`src/rtl/mips_defs.sv`:
```
// Shared definitions for the boot-time instruction-memory loader:
// loader state encodings, header length width and a byte-packing helper.
package mips_defs;

    localparam int LEN_WIDTH  = 16;
    localparam int WORD_WIDTH = 32;

    typedef enum logic [2:0] {
        ST_IDLE   = 3'd0,
        ST_LEN_HI = 3'd1,
        ST_LEN_LO = 3'd2,
        ST_DATA   = 3'd3,
        ST_WRITE  = 3'd4,
        ST_DONE   = 3'd5,
        ST_ERR    = 3'd6
    } loader_state_e;

    // Big-endian packing: earlier bytes migrate toward [31:24].
    function automatic logic [WORD_WIDTH-1:0] shift_in_byte(
        input logic [WORD_WIDTH-1:0] word,
        input logic [7:0]            new_byte
    );
        return {word[WORD_WIDTH-9:0], new_byte};
    endfunction

endpackage

```
`src/rtl/byte_assembler.sv`:
```
// Collects four stream bytes, MSB first, into one 32-bit instruction word.
module byte_assembler
    import mips_defs::*;
(
    input  logic                  clk,
    input  logic                  reset,
    input  logic                  shift_en,
    input  logic                  clear,
    input  logic [7:0]            byte_in,
    output logic [WORD_WIDTH-1:0] word_out,
    output logic                  last_byte
);

    logic [WORD_WIDTH-1:0] word_r;
    logic [1:0]            idx_r;

    // Shift register and byte index; clear wins so a stale partial word never leaks.
    always_ff @(posedge clk) begin
        if (!reset) begin
            word_r <= {WORD_WIDTH{1'b0}};
            idx_r  <= 2'd0;
        end else if (clear) begin
            word_r <= {WORD_WIDTH{1'b0}};
            idx_r  <= 2'd0;
        end else if (shift_en) begin
            word_r <= shift_in_byte(word_r, byte_in);
            idx_r  <= idx_r + 2'd1;
        end else begin
            word_r <= word_r;
            idx_r  <= idx_r;
        end
    end

    assign word_out  = word_r;
    assign last_byte = (idx_r == 2'd3);

endmodule

```
`src/rtl/imem_loader.sv`:
```
// Boot loader: parses a length-prefixed byte stream, writes big-endian words to
// instruction memory from address 0 and holds the core in reset until done.
module imem_loader
    import mips_defs::*;
#(
    parameter int ADDR_WIDTH = 8,
    parameter int MAX_WORDS  = 2 ** ADDR_WIDTH
) (
    input  logic                  clk,
    input  logic                  reset,
    input  logic                  start,
    input  logic                  in_valid,
    input  logic [7:0]            in_byte,
    output logic                  in_ready,
    output logic                  imem_we,
    output logic [ADDR_WIDTH-1:0] imem_addr,
    output logic [WORD_WIDTH-1:0] imem_wdata,
    output logic                  core_reset,
    output logic                  load_done,
    output logic                  load_err
);

    // One extra bit lets a MAX_WORDS-long program finish without wrapping.
    localparam int          IDX_WIDTH   = ADDR_WIDTH + 1;
    localparam logic [31:0] MAX_WORDS_U = 32'(MAX_WORDS);

    loader_state_e          state_r;
    loader_state_e          state_next_s;
    logic [LEN_WIDTH-1:0]   count_r;
    logic [LEN_WIDTH-1:0]   len_full_s;
    logic [IDX_WIDTH-1:0]   word_idx_r;
    logic [IDX_WIDTH-1:0]   idx_inc_s;
    logic                   accept_s;
    logic                   shift_en_s;
    logic                   clear_s;
    logic                   last_byte_s;
    logic [WORD_WIDTH-1:0]  word_s;

    assign in_ready   = (state_r == ST_LEN_HI) || (state_r == ST_LEN_LO) || (state_r == ST_DATA);
    assign accept_s   = in_ready && in_valid;
    assign len_full_s = {count_r[LEN_WIDTH-1:8], in_byte};
    assign idx_inc_s  = word_idx_r + {{(IDX_WIDTH-1){1'b0}}, 1'b1};
    assign shift_en_s = (state_r == ST_DATA) && accept_s;

    byte_assembler u_asm (
        .clk       (clk),
        .reset     (reset),
        .shift_en  (shift_en_s),
        .clear     (clear_s),
        .byte_in   (in_byte),
        .word_out  (word_s),
        .last_byte (last_byte_s)
    );

    // State register.
    always_ff @(posedge clk) begin
        if (!reset) begin
            state_r <= ST_IDLE;
        end else begin
            state_r <= state_next_s;
        end
    end

    // Next-state decode and assembler clear strobe.
    always_comb begin
        state_next_s = state_r;
        clear_s      = 1'b0;
        case (state_r)
            ST_IDLE, ST_DONE, ST_ERR: begin
                if (start) begin
                    state_next_s = ST_LEN_HI;
                end else begin
                    state_next_s = state_r;
                end
            end
            ST_LEN_HI: begin
                if (accept_s) begin
                    state_next_s = ST_LEN_LO;
                end else begin
                    state_next_s = ST_LEN_HI;
                end
            end
            ST_LEN_LO: begin
                if (!accept_s) begin
                    state_next_s = ST_LEN_LO;
                end else if (len_full_s == {LEN_WIDTH{1'b0}}) begin
                    state_next_s = ST_DONE;
                end else if ({16'd0, len_full_s} > MAX_WORDS_U) begin
                    state_next_s = ST_ERR;
                end else begin
                    state_next_s = ST_DATA;
                    clear_s      = 1'b1;
                end
            end
            ST_DATA: begin
                if (accept_s && last_byte_s) begin
                    state_next_s = ST_WRITE;
                end else begin
                    state_next_s = ST_DATA;
                end
            end
            ST_WRITE: begin
                if (LEN_WIDTH'(idx_inc_s) == count_r) begin
                    state_next_s = ST_DONE;
                end else begin
                    state_next_s = ST_DATA;
                end
            end
            default: begin
                state_next_s = ST_IDLE;
            end
        endcase
    end

    // Header length capture and word index, advanced once per written word.
    always_ff @(posedge clk) begin
        if (!reset) begin
            count_r    <= {LEN_WIDTH{1'b0}};
            word_idx_r <= {IDX_WIDTH{1'b0}};
        end else begin
            if (state_r == ST_LEN_HI && accept_s) begin
                count_r <= {in_byte, count_r[7:0]};
            end else if (state_r == ST_LEN_LO && accept_s) begin
                count_r <= len_full_s;
            end else begin
                count_r <= count_r;
            end
            if (clear_s) begin
                word_idx_r <= {IDX_WIDTH{1'b0}};
            end else if (state_r == ST_WRITE) begin
                word_idx_r <= idx_inc_s;
            end else begin
                word_idx_r <= word_idx_r;
            end
        end
    end

    assign imem_we    = (state_r == ST_WRITE);
    assign imem_addr  = word_idx_r[ADDR_WIDTH-1:0];
    assign imem_wdata = word_s;
    assign core_reset = (state_r != ST_DONE);
    assign load_done  = (state_r == ST_DONE);
    assign load_err   = (state_r == ST_ERR);

endmodule

```
`config.mk`:
```
export PLATFORM = asap7
export DESIGN_NAME = imem_loader
export DESIGN_NICKNAME = d
export VERILOG_FILES = /design/src/rtl/mips_defs.sv /design/src/rtl/byte_assembler.sv /design/src/rtl/imem_loader.sv
export SDC_FILE = /design/constraint.sdc
export NUM_CORES = 1
export LEC_CHECK = 0
export BUFFER_PORTS_ARGS = -buffer_cell BUFx2_ASAP7_75t_R
export CORE_ASPECT_RATIO = 2
export CORE_MARGIN = 2
export CORE_UTILIZATION = 33
export CORNER = WC
export CTS_CLUSTER_SIZE = 40
export DETAILED_ROUTE_END_ITERATION = 6
export HOLD_SLACK_MARGIN = 8.0
export PLACE_DENSITY_LB_ADDON = 0.12
export SETUP_SLACK_MARGIN = 50.0
export SYNTH_ARGS = -nofsm -noshare
export SYNTH_HDL_FRONTEND = slang
export SYNTH_SLANG_ARGS = --single-unit
```
`constraint.sdc`:
```
# times in ps, capacitances in fF
create_clock -name clk -period 547 [get_ports clk]
set_clock_uncertainty 15 [all_clocks]
set_input_delay 27.35 -clock clk [delete_from_list [all_inputs] [get_ports clk]]
set_output_delay 27.35 -clock clk [all_outputs]
set_load 1 [all_outputs]
```
Word-level counts from Yosys, hierarchy flattened --
Cells that the tools add are included.
Cells by class: add/subtract/negate cells 2, $lt $le $gt $ge 1, equality and inequality tests 10, multiplexer cells 14, bitwise operators 2, reduce and logical (&&, ||, !) cells 12
Operator list (count):
- $mux W3 | 6
- $eq A9 B16 Y1 | 1
- $gt A16 B9 Y1 const B | 1
- $logic_not A16 Y1 | 1
- $mux W16 | 1
- $pmux W3 S5 | 1
- $add A9 B1 Y9 const B | 1
- $eq A3 B3 Y1 const B | 3
- $mux W8 | 1
- $eq A3 B2 Y1 const B | 2
- $logic_and A1 B1 Y1 | 5
- $mux W1 | 4
- $eq A3 B1 Y1 const B | 1
- $logic_not A3 Y1 | 1
- $ne A3 B3 Y1 const B | 1
- $reduce_or A3 Y1 | 1
- $add A2 B1 Y2 const B | 1
- $eq A2 B2 Y1 const B | 1
- $logic_or A1 B1 Y1 | 2
- $mux W2 | 1
- $ne A2 B2 Y1 const B | 1
- $not A1 Y1 | 2
- $reduce_and A2 Y1 | 1
- $reduce_or A2 Y1 | 1
Storage, ports and cells: register bits after elaboration 62, input bits 12, output and inout port bits 45, word-level logic and storage cells 47

Depth between registers and ports, before layout --
Gate-level depths: netlist of the first run.
word-level depth 7, depth in mapped cells 9

By module --
Synthesis of the first run repeated with hierarchy kept, for this count alone.
Unflattened totals: cells, all modules 401, area, all modules 49.616 sq um
Modules (own cells, without submodules):
- imem_loader | instances 1, cells each 221, area each 26.463 sq um, sequential area each 8.165 sq um
- byte_assembler | instances 1, cells each 180, area each 23.153 sq um, sequential area each 9.914 sq um

Worst setup path before layout of the first run --
No wires, ideal clock.
kind register -> register, start register word_idx_r[0], end register state_r[1], setup time 9.8 ps, arrival time 468.7 ps, data required time 522.2 ps, path slack 53.5 ps, cell stages (with the launch flop) 8, buffers on the path 1, cells stage by stage DFFHQNx1 -> OR3x1 -> BUFx2 -> OR5x1 -> OR2x2 -> XNOR2x1 -> OR5x1 -> AO22x1
Between the ends: word-level cells in the longest chain between the ends 4
RTL lines:
- start, declared | RTL line imem_loader.sv:31 | logic [IDX_WIDTH-1:0] word_idx_r;
- start signal, assigned | RTL line imem_loader.sv:119 | word_idx_r <= {IDX_WIDTH{1'b0}};
- start signal, assigned | RTL line imem_loader.sv:129 | word_idx_r <= {IDX_WIDTH{1'b0}};
- start signal, assigned | RTL line imem_loader.sv:131 | word_idx_r <= idx_inc_s;
- $add A9 B1 Y9 | RTL line imem_loader.sv:42 | assign idx_inc_s = word_idx_r + {{(IDX_WIDTH-1){1'b0}}, 1'b1};
- $eq A9 B16 Y1 | RTL line imem_loader.sv:103 | if (LEN_WIDTH'(idx_inc_s) == count_r) begin
- $mux W3 | RTL line imem_loader.sv:103
- $pmux W3 S5 | RTL line imem_loader.sv:68 | case (state_r)
- end signal, assigned | RTL line imem_loader.sv:60 | state_r <= state_next_s;
- end, declared | RTL line imem_loader.sv:27 | loader_state_e state_r;
Every way passes these cells. A chain may end at the register's enable or synchronous reset.

Worst setup path in the final report of the first run --
start register state_r[0], end output imem_we
Between the ends: word-level cells in the longest chain between the ends 1
RTL lines:
- $eq A3 B3 Y1 | RTL line imem_loader.sv:138 | assign imem_we = (state_r == ST_WRITE);
- end, declared | RTL line imem_loader.sv:15 | output logic imem_we,
Every way passes these cells.

==> results of run 1 <==
-- worst min-delay path, stage by stage --
cell and delay [ps]:
BUFx2_ASAP7_75t_R 23, BUFx2_ASAP7_75t_R 28, AO21x1_ASAP7_75t_R 31, OAI21x1_ASAP7_75t_R 20, OAI22x1_ASAP7_75t_R 16
-- report_power, final --
part	switching, uW	internal [uW]	leakage [uW]	total [uW]
Combinational	44.0	49.8	0.519	94.3
Sequential	13.1	130	0.159	143
Clock	43.2	58.4	0.0429	102
Total	100	238	0.721	339
-- per-layer routing --
metal	wire, um	share of wire [%]	vias up
M1	-	-	1231
M2	351	35	1616
M3	568	56	94
M4	52	5.1	36
M5	39	3.9	0
M6	0	0	0
M7	0	0	-
-- flip-flops by register name, indices dropped and copies added, names as in the netlist --
name,flops
u_asm.word_out,32
word_idx_r,9
state_r,3
u_asm.idx_r,2
count_r,16
-- area by class of cell --
type,instances,share of cell area (%)
Timing Repair Buffer,85,11.7
Multi-Input combinational cell,194,39.0
Clock buffer,13,3.68
Clock inverter,3,0.981
Sequential cell,62,33.8
Tap cell,126,6.87
Inverter,49,4.01
-- placed cells by master (no fill, tap or decap), types with 3 or more instances in the layout --
cell and instances:
XNOR2x2_ASAP7_75t_R 13, XOR2x2_ASAP7_75t_R 6, BUFx10_ASAP7_75t_R 3, BUFx4_ASAP7_75t_R 9, OR5x1_ASAP7_75t_R 4, INVx1_ASAP7_75t_R 49, OA21x2_ASAP7_75t_R 3, OR4x1_ASAP7_75t_R 3
AO21x1_ASAP7_75t_R 3, OR2x2_ASAP7_75t_R 13, OA211x2_ASAP7_75t_R 52, OAI21x1_ASAP7_75t_R 4, DFFHQNx1_ASAP7_75t_R 62, NOR2x1_ASAP7_75t_R 3, NAND2x1_ASAP7_75t_R 50, OR3x1_ASAP7_75t_R 14
AND3x1_ASAP7_75t_R 12, AND2x2_ASAP7_75t_R 3, BUFx2_ASAP7_75t_R 84
-- final timing paths --
check,from,end,slack [ps],cells past startpoint
worst max-delay path,state_r[0]$_SDFFE_PN0P_,imem_we,76,4
worst min-delay path,start,state_r[2]$_SDFFE_PN0P_,16,5
worst max register to register,word_idx_r[1]$_SDFFE_PP0P_,state_r[1]$_SDFFE_PN0P_,77,6
worst min register to register,u_asm.idx_r[1]$_SDFFE_PP0P_,u_asm.idx_r[1]$_SDFFE_PP0P_,89,2
-- timing repair --
| item | CTS | global route |
|---|---|---|
| endpoints found under the setup margin | 0 | 2 |
| endpoints found under the hold margin | 22 | 0 |
| hold buffers | 18 | 0 |
| setup buffers | 0 | 2 |
-- metrics by stage --
step                      total power [uW]  hold WS (ps)  utilization [%]
after floorplan                        243          54.7                -
after global placement                 242          77.6             33.7
after detailed placement               241          78.0             33.7
after CTS                              343          14.7             36.3
after global routing                   351          14.6             36.4
final                                  339          16.4             36.4
-- cell families after synthesis --
group | synth area share [%]
XOR/XNOR | 6.80
buffers and inverters | 22.0
flip-flops | 36.2
AO/OA/AOI/OAI | 15.5
AND/OR/NAND/NOR | 19.5
==> impl_metrics.json, run 1 <==
{
  "status": "finished clean",
  "seqCellArea_um2": 18.1,
  "dominantRegCellSynth": "DFFHQNx1_ASAP7_75t_R",
  "async_flop_share_pct": 0,
  "setup-violations-final": 0,
  "detail_route.vias_per_cell": 5.60,
  "grt_setup_unrepaired": "no",
  "cts_tree": "built",
  "post_cts_resized": 0,
  "port_buffers": 56,
  "grt_util_m3_pct": 10.7,
  "cellPowerDensity_nw_per_um2": 6330,
  "gr-total-overflow": 0,
  "setup.worst_path.class": "reg -> out",
  "netlist_top_cells_area": "DFFHQNx1_ASAP7_75t_R (36%), OA211x2_ASAP7_75t_R (12%), BUFx6f_ASAP7_75t_R (11%), NAND2x1_ASAP7_75t_R (8.8%), BUFx2_ASAP7_75t_R (6.9%)",
  "finalMaxSlewViolations": 0,
  "gr-max-usage-layer": "M3",
  "worst_slew_margin_relative_to_its_limit_pct": 49.6,
  "synthTopCellsByCount": "DFFHQNx1_ASAP7_75t_R (62), OA211x2_ASAP7_75t_R (52), NAND2x1_ASAP7_75t_R (50), INVx1_ASAP7_75t_R (49), BUFx2_ASAP7_75t_R (47)",
  "finalWorstPathRequiredPeriod_ps": 471,
  "syn_avg_cell_area_um2": 0.128,
  "fin_setup_tns_ps": 0,
  "top_level_port_count": 57,
  "layout.cell_area.non_filler_um2": 53.5,
  "critical_path_required_ps": 505,
  "synth_nets": 401,
  "power.leakage_uw": 0.721,
  "gp_routability_congestion": 0.497,
  "timing.final.hold_violations": 0,
  "worstMarginPinSlew_ps": 161,
  "global_route_wire_length_before_repair_um": 1570,
  "first_global_vias": 2928,
  "areaGrowthSynthToFinish_pct": 7.18,
  "die_x_um": 12.7,
  "start_kind": "flip-flop",
  "die_height_um": 21.4,
  "maxClockFrequency_mhz": 2130,
  "max_cap_viol_count": 0,
  "synth_most_common_cell": "DFFHQNx1_ASAP7_75t_R",
  "drt_iter0_drc": 73,
  "ys_ff_latch": 62,
  "detailedRoute.firstPassIterationCount": 3,
  "clockRootBuffer": "BUFx4_ASAP7_75t_R",
  "critical_path.slowest_cell": "DFFHQNx1_ASAP7_75t_R",
  "critPathArrivalTime_ps": 428,
  "cts-buffers-inserted": 9,
  "yosys.area.top_type": "DFFHQNx1_ASAP7_75t_R",
  "layout.nets": 413,
  "max-vdd-ir-drop_v": 0.00140,
  "clock_path_buffers": 2,
  "fillerInstances": 738,
  "synth.yosys.warnings": 1,
  "grtUsageTotal_pct": 4.58,
  "netlist.area_leader.share_pct": 36.2,
  "worst-path-buf-inv": 2,
  "die-area_um2": 272,
  "number_of_vias_after_detailed_routing": 2977,
  "post-route-drc-count": 0,
  "grt_m4_use_pct": 1.42,
  "layout-drive-gt1-share_pct": 47.3,
  "hold_path.class": "in -> reg",
  "placement.setup.worst_slack_ps": 51.8,
  "yosysSeqAreaShare_pct": 36.2,
  "yosys.cell_types.count": 26,
  "row_count": 63,
  "antenna-diode-count": 0,
  "synthesis.instances": 389,
  "place.detailed.hpwl_um": 758,
  "use_m2_pct": 8.05,
  "stdcell_count": 532,
  "cpLargestDelayFamily": "flip-flops",
  "timing.final.crit_share_pct": 86.0,
  "grt_start_max_net_pins": 52,
  "synth.cell_area_um2": 49.9,
  "start_util_pct": 34.0,
  "placed_cells": 496,
  "critPathMaxStageDelay_ps": 130,
  "crit_path_max_fanout": 10,
  "cts.htree.levels": 3,
  "postPlaceCellArea_um2": 49.6,
  "worstPathCellList": "NAND2x1 > OR2x2 > INVx1 > BUFx2",
  "wirelength_um": 1010,
  "multiInputGateArea_um2": 20.9,
  "clk_pin_slew_worst_paths_ps": 35,
  "crit_path_end_kind": "output pin",
  "timing.final.ws_setup_ps": 76.5,
  "insertion_delay_ps": 91,
  "antenna_violating_nets_left": 0,
  "design.core.area_um2": 147,
  "post_drt_wl_per_cell_um": 1.90,
  "numClockSinks": 62
}
Power figures use the tool's default switching activity.
==> inputs of run 2 (changes only) <==
==> constraint.sdc (replaced) <==
# times in ps, capacitances in fF
create_clock -name clk -period 547 [get_ports clk]
set_clock_uncertainty 15 [all_clocks]
set_input_delay 82.05 -clock clk [delete_from_list [all_inputs] [get_ports clk]]
set_output_delay 82.05 -clock clk [all_outputs]
set_load 1 [all_outputs]
==> impl_metrics.json, run 2 (synthesis gave the netlist of run 1 again) <==
{
  "setup-violations-final": 0,
  "post-route-drc-count": 0,
  "numClockSinks": 62,
  "insertion_delay_ps": 91,
  "worst-path-buf-inv": 1,
  "layout_commonest_cell": "BUFx2_ASAP7_75t_R",
  "wirelength_um": 975,
  "crit_path_max_fanout": 7,
  "max-vdd-ir-drop_v": 0.00118,
  "worstPathCellList": "OR3x1 > BUFx2 > OR4x1 > XNOR2x2 > OR5x1 > AO22x1",
  "number_of_vias_after_detailed_routing": 2904,
  "row_count": 63,
  "clock_path_buffers": 2,
  "multiInputGateArea_um2": 20.9,
  "cts-buffers-inserted": 9,
  "cellPowerDensity_nw_per_um2": 5990,
  "worst_slew_margin_relative_to_its_limit_pct": 37.9,
  "r2r-end": "state_r[1]$_SDFFE_PN0P_",
  "timing.final.ws_setup_ps": 71.2,
  "gr-total-overflow": 0,
  "timing.final.hold_violations": 0,
  "end_of_the_worst_hold_path": "count_r[9]$_SDFFE_PN0P_",
  "rrSetupSlack_ps": 71,
  "route.top_layer_used": "M5",
  "post_drt_wl_per_cell_um": 1.89,
  "min_path_cells": 2,
  "detailedRoute.firstPassIterationCount": 2,
  "critPathMaxStageDelay_ps": 103,
  "drt_iter0_drc": 82,
  "wl_m4_um": 56,
  "critical_path.slowest_cell": "DFFHQNx1_ASAP7_75t_R",
  "number_of_flip_flops_under_the_largest_register_name": 32,
  "port_buffers": 56,
  "maxClockFrequency_mhz": 2100,
  "grtUsageTotal_pct": 4.42,
  "die-area_um2": 272,
  "cts_tree": "built",
  "areaGrowthSynthToFinish_pct": 3.45,
  "setup.worst_path.class": "reg -> reg",
  "finalMaxSlewViolations": 0,
  "place.detailed.hpwl_um": 763,
  "finalWorstPathRequiredPeriod_ps": 476,
  "design.core.area_um2": 147,
  "crit-reg2reg-launch": "word_idx_r[1]$_SDFFE_PP0P_",
  "layout.core_utilization_pct": 35.1,
  "start_kind": "flip-flop",
  "cts_hold_repair.buffers": 0,
  "cpLargestDelayFamily": "simple AND/OR/NAND/NOR gates",
  "fin_setup_tns_ps": 0,
  "mostFrequentLayoutCells": "BUFx2_ASAP7_75t_R (66), DFFHQNx1_ASAP7_75t_R (59), OA211x2_ASAP7_75t_R (52)",
  "top_level_port_count": 57,
  "cts.htree.levels": 3,
  "worstMarginPinSlew_ps": 199,
  "grt_setup_unrepaired": "no",
  "clockRootBuffer": "BUFx4_ASAP7_75t_R",
  "first_global_vias": 2725,
  "clk_pin_slew_worst_paths_ps": 33,
  "crit_path_end_kind": "flip-flop",
  "max_cap_viol_count": 0,
  "status": "finished clean",
  "hold_path.class": "in -> reg",
  "seqCellArea_um2": 18.1,
  "power.leakage_uw": 0.703,
  "global_route_wire_length_before_repair_um": 1500,
  "start_util_pct": 34.0,
  "critical_path_required_ps": 621,
  "wl_m2_um": 346,
  "antenna_violating_nets_left": 0,
  "layout.nets": 398,
  "detail_route.vias_per_cell": 5.63,
  "m3RoutedLength_um": 521,
  "grt_start_max_net_pins": 41,
  "die_height_um": 21.4,
  "fillerInstances": 729,
  "worst-r2r-cell-count": 6,
  "timing.final.crit_share_pct": 87.0,
  "placement.setup.worst_slack_ps": 26.6,
  "die_x_um": 12.7,
  "hold_path.startpoint": "in_byte[1]",
  "antenna-diode-count": 0,
  "layout-drive-gt1-share_pct": 45.9,
  "gp_routability_congestion": 0.494,
  "critPathArrivalTime_ps": 550
}
==> run 2: where the power goes <==
part	internal, uW	leakage (uW)	switching [uW]	total [uW]
registers	130	0.160	10.2	141
logic	50.2	0.519	47.0	97.8
clock network	32.6	0.0237	38.4	71.0
total	213	0.703	95.6	310
==> run 2: final cells by class <==
type                            count  share of cell area [%]
Multi-Input combinational cell    194                    40.4
Sequential cell                    62                    35.1
Timing Repair Buffer               70                    10.3
Tap cell                          126                    7.11
Inverter                           49                    4.15
Clock buffer                       12                    2.46
Clock inverter                      3                   0.423
==> run 2: metal layers <==
| layer | vias up | GRT usage [%] |
|---|---|---|
| M6 | 0 | 0 |
| M3 | 111 | 9.61 |
| M7 | - | 0 |
| M2 | 1555 | 8.07 |
| M4 | 40 | 1.58 |
| M1 | 1198 | - |
| M5 | 0 | 2.13 |
==> run 2: how the worst max path moves through the flow <==
stage / endpoint / startpoint / depth (start not counted)
finish: state_r[1]$_SDFFE_PN0P_ / word_idx_r[1]$_SDFFE_PP0P_ / 6
global route: imem_we / state_r[0]$_SDFFE_PN0P_ / 4
CTS: imem_we / state_r[2]$_SDFFE_PN0P_ / 3
detailed placement: u_asm.word_out[8]$_SDFFE_PP0P_ / in_byte[7] / 7
global placement: u_asm.word_out[9]$_SDFFE_PP0P_ / in_byte[7] / 7
floorplan: state_r[1]$_SDFFE_PN0P_ / word_idx_r[0]$_SDFFE_PP0P_ / 7
==> run 2: through the flow <==
step / total power (uW) / hold WS [ps] / std cells / cell area [um2]
2_1_floorplan: 243 / 84.0 / 389 / 49.9
3_3_place_gp: 242 / 88.0 / 499 / 50.0
3_5_place_dp: 242 / 88.4 / 499 / 50.0
4_1_cts: 313 / 29.3 / 516 / 51.6
5_1_grt: 322 / 25.5 / 516 / 51.6
6_report: 310 / 31.8 / 516 / 51.6
==> run 2: timing repair <==
action                                 CTS  global route
gates cloned                             0             0
pin swaps                                0             0
endpoints found under the hold margin    0             0
resized for setup                        2             1
setup buffers                            2             0
setup endpoints to repair                1             1
==> inputs of run 3 (changes only) <==
- PLACE_DENSITY_LB_ADDON: 0.12 -> default
==> impl_metrics.json, run 3 (synthesis gave the netlist of run 1 again) <==
{
  "status": "finished clean",
  "placed_cells": 496,
  "setup.worst_path.class": "reg -> reg",
  "power.total_uw": 339,
  "areaGrowthSynthToFinish_pct": 4.82,
  "layout-drive-gt1-share_pct": 45.6,
  "timing.final.crit_share_pct": 88.5,
  "design.core.area_um2": 147,
  "post_drt_wl_per_cell_um": 1.79,
  "clock_path_buffers": 2,
  "detail_route.vias_per_cell": 5.71,
  "critical_path_required_ps": 623,
  "insertion_delay_ps": 92,
  "start_util_pct": 34.0,
  "crit_path_max_fanout": 7,
  "cts.htree.levels": 3,
  "post-route-drc-count": 0,
  "clockRootBuffer": "BUFx4_ASAP7_75t_R",
  "row_count": 63,
  "crit-reg2reg-launch": "word_idx_r[2]$_SDFFE_PP0P_",
  "number_of_flip_flops_under_the_largest_register_name": 32,
  "first_global_vias": 2830,
  "placement.setup.worst_slack_ps": 17.6,
  "switchingPower_uw": 102,
  "min_path_cells": 2,
  "top_level_port_count": 57,
  "die_height_um": 21.4,
  "clk_pin_slew_worst_paths_ps": 36,
  "die_x_um": 12.7,
  "power.share.combinational_pct": 28.5,
  "rrSetupSlack_ps": 63,
  "global_route_wire_length_before_repair_um": 1430,
  "antenna_violating_nets_left": 0,
  "share_seq_of_total_power_pct": 41.4,
  "numClockSinks": 62,
  "fin_setup_tns_ps": 0,
  "power_frac_clock_pct": 30.1,
  "drt_iter0_drc": 69,
  "place.detailed.hpwl_um": 728,
  "mostFrequentLayoutCells": "BUFx2_ASAP7_75t_R (64), DFFHQNx1_ASAP7_75t_R (59), OA211x2_ASAP7_75t_R (52)",
  "grt_start_max_net_pins": 41,
  "maxClockFrequency_mhz": 2070,
  "power_report.internal_total_uw": 236,
  "timing.final.ws_setup_ps": 62.8,
  "layout_commonest_cell": "BUFx2_ASAP7_75t_R",
  "cellPowerDensity_nw_per_um2": 6480,
  "gr-total-overflow": 0,
  "hold_path.startpoint": "in_byte[6]",
  "layout.nets": 395,
  "start_kind": "flip-flop",
  "hold_path.class": "in -> reg",
  "worst_slew_margin_relative_to_its_limit_pct": 48.8,
  "r2r-end": "state_r[1]$_SDFFE_PN0P_",
  "timing.final.hold_violations": 0,
  "worst-r2r-cell-count": 6,
  "cts_tree": "built",
  "crit_path_end_kind": "flip-flop",
  "die-area_um2": 272,
  "switching_share_of_total_power_pct": 30.1,
  "grtUsageTotal_pct": 4.13,
  "gp_routability_congestion": 0.516,
  "worstMarginPinSlew_ps": 164,
  "max_cap_viol_count": 0,
  "detailedRoute.firstPassIterationCount": 4,
  "antenna-diode-count": 0,
  "grt_setup_unrepaired": "no",
  "cts_hold_repair.buffers": 0,
  "port_buffers": 56,
  "end_of_the_worst_hold_path": "count_r[14]$_SDFFE_PN0P_",
  "stdcell_count": 514,
  "finalWorstPathRequiredPeriod_ps": 484,
  "number_of_vias_after_detailed_routing": 2937,
  "wirelength_um": 921,
  "max-vdd-ir-drop_v": 0.00164,
  "power.leakage_uw": 0.710,
  "cts-buffers-inserted": 9,
  "critPathArrivalTime_ps": 561,
  "finalMaxSlewViolations": 0,
  "setup-violations-final": 0
}
run 3: worst max path at each step:
stage,startpoint,endpoint,cells past startpoint
6_report,word_idx_r[2]$_SDFFE_PP0P_,state_r[1]$_SDFFE_PN0P_,6
5_1_grt,word_idx_r[2]$_SDFFE_PP0P_,state_r[1]$_SDFFE_PN0P_,6
4_1_cts,state_r[2]$_SDFFE_PN0P_,imem_we,3
3_5_place_dp,in_byte[7],u_asm.word_out[8]$_SDFFE_PP0P_,7
3_3_place_gp,in_byte[7],u_asm.word_out[0]$_SDFFE_PP0P_,7
2_1_floorplan,word_idx_r[0]$_SDFFE_PP0P_,state_r[1]$_SDFFE_PN0P_,7
run 3: area by class of cell:
| class | instances | area [um2] |
|---|---|---|
| clock inverter | 5 | 0.729 |
| sequential | 62 | 18.1 |
| timing repair buffer | 67 | 4.99 |
| multi-input combinational | 194 | 20.9 |
| fill | 741 | 94.6 |
| clock buffer | 11 | 1.79 |
| tap | 126 | 3.67 |
| inverter | 49 | 2.14 |
run 3: timing repair:
action | CTS | global route
endpoints found under the hold margin | 0 | 0
resized for setup | 2 | 1
setup endpoints to repair | 1 | 1
setup buffers | 2 | 0
run 3: metal layers:
| metal | part of all wire (%) | GRT usage [%] | wire length (um) |
|---|---|---|---|
| M2 | 36 | 7.58 | 327 |
| M3 | 54 | 9.16 | 493 |
| M4 | 7.1 | 1.43 | 65 |
| M5 | 3.7 | 1.77 | 34 |
| M6 | 0 | 0 | 0 |
| M7 | 0 | 0 | 0 |
run 3: power groups by stage:
| stage | Combinational (uW) | Sequential [uW] | Clock [uW] |
|---|---|---|---|
| CTS | 97.8 | 140 | 103 |
| global placement | 92.4 | 147 | 0 |
| global route | 102 | 141 | 106 |
| detailed placement | 93.1 | 147 | 0 |
| floorplan | 101 | 142 | 0 |
| finish | 96.6 | 140 | 102 |
run 3: critical path, stage by stage, from the launching register on:
cell and delay (ps):
DFFHQNx1_ASAP7_75t_R 107, OR3x1_ASAP7_75t_R 57, BUFx2_ASAP7_75t_R 47, XNOR2x2_ASAP7_75t_R 46, OR5x1_ASAP7_75t_R 74, OR5x1_ASAP7_75t_R 88, AO22x1_ASAP7_75t_R 49
run 3: stage by stage:
step,area (um2),util (%),hold slack (ps)
floorplan,49.9,-,84.0
global placement,49.6,33.8,88.6
detailed placement,49.6,33.8,88.3
CTS,52.3,35.6,25.9
global route,52.3,35.6,23.1
finish,52.3,35.6,28.6
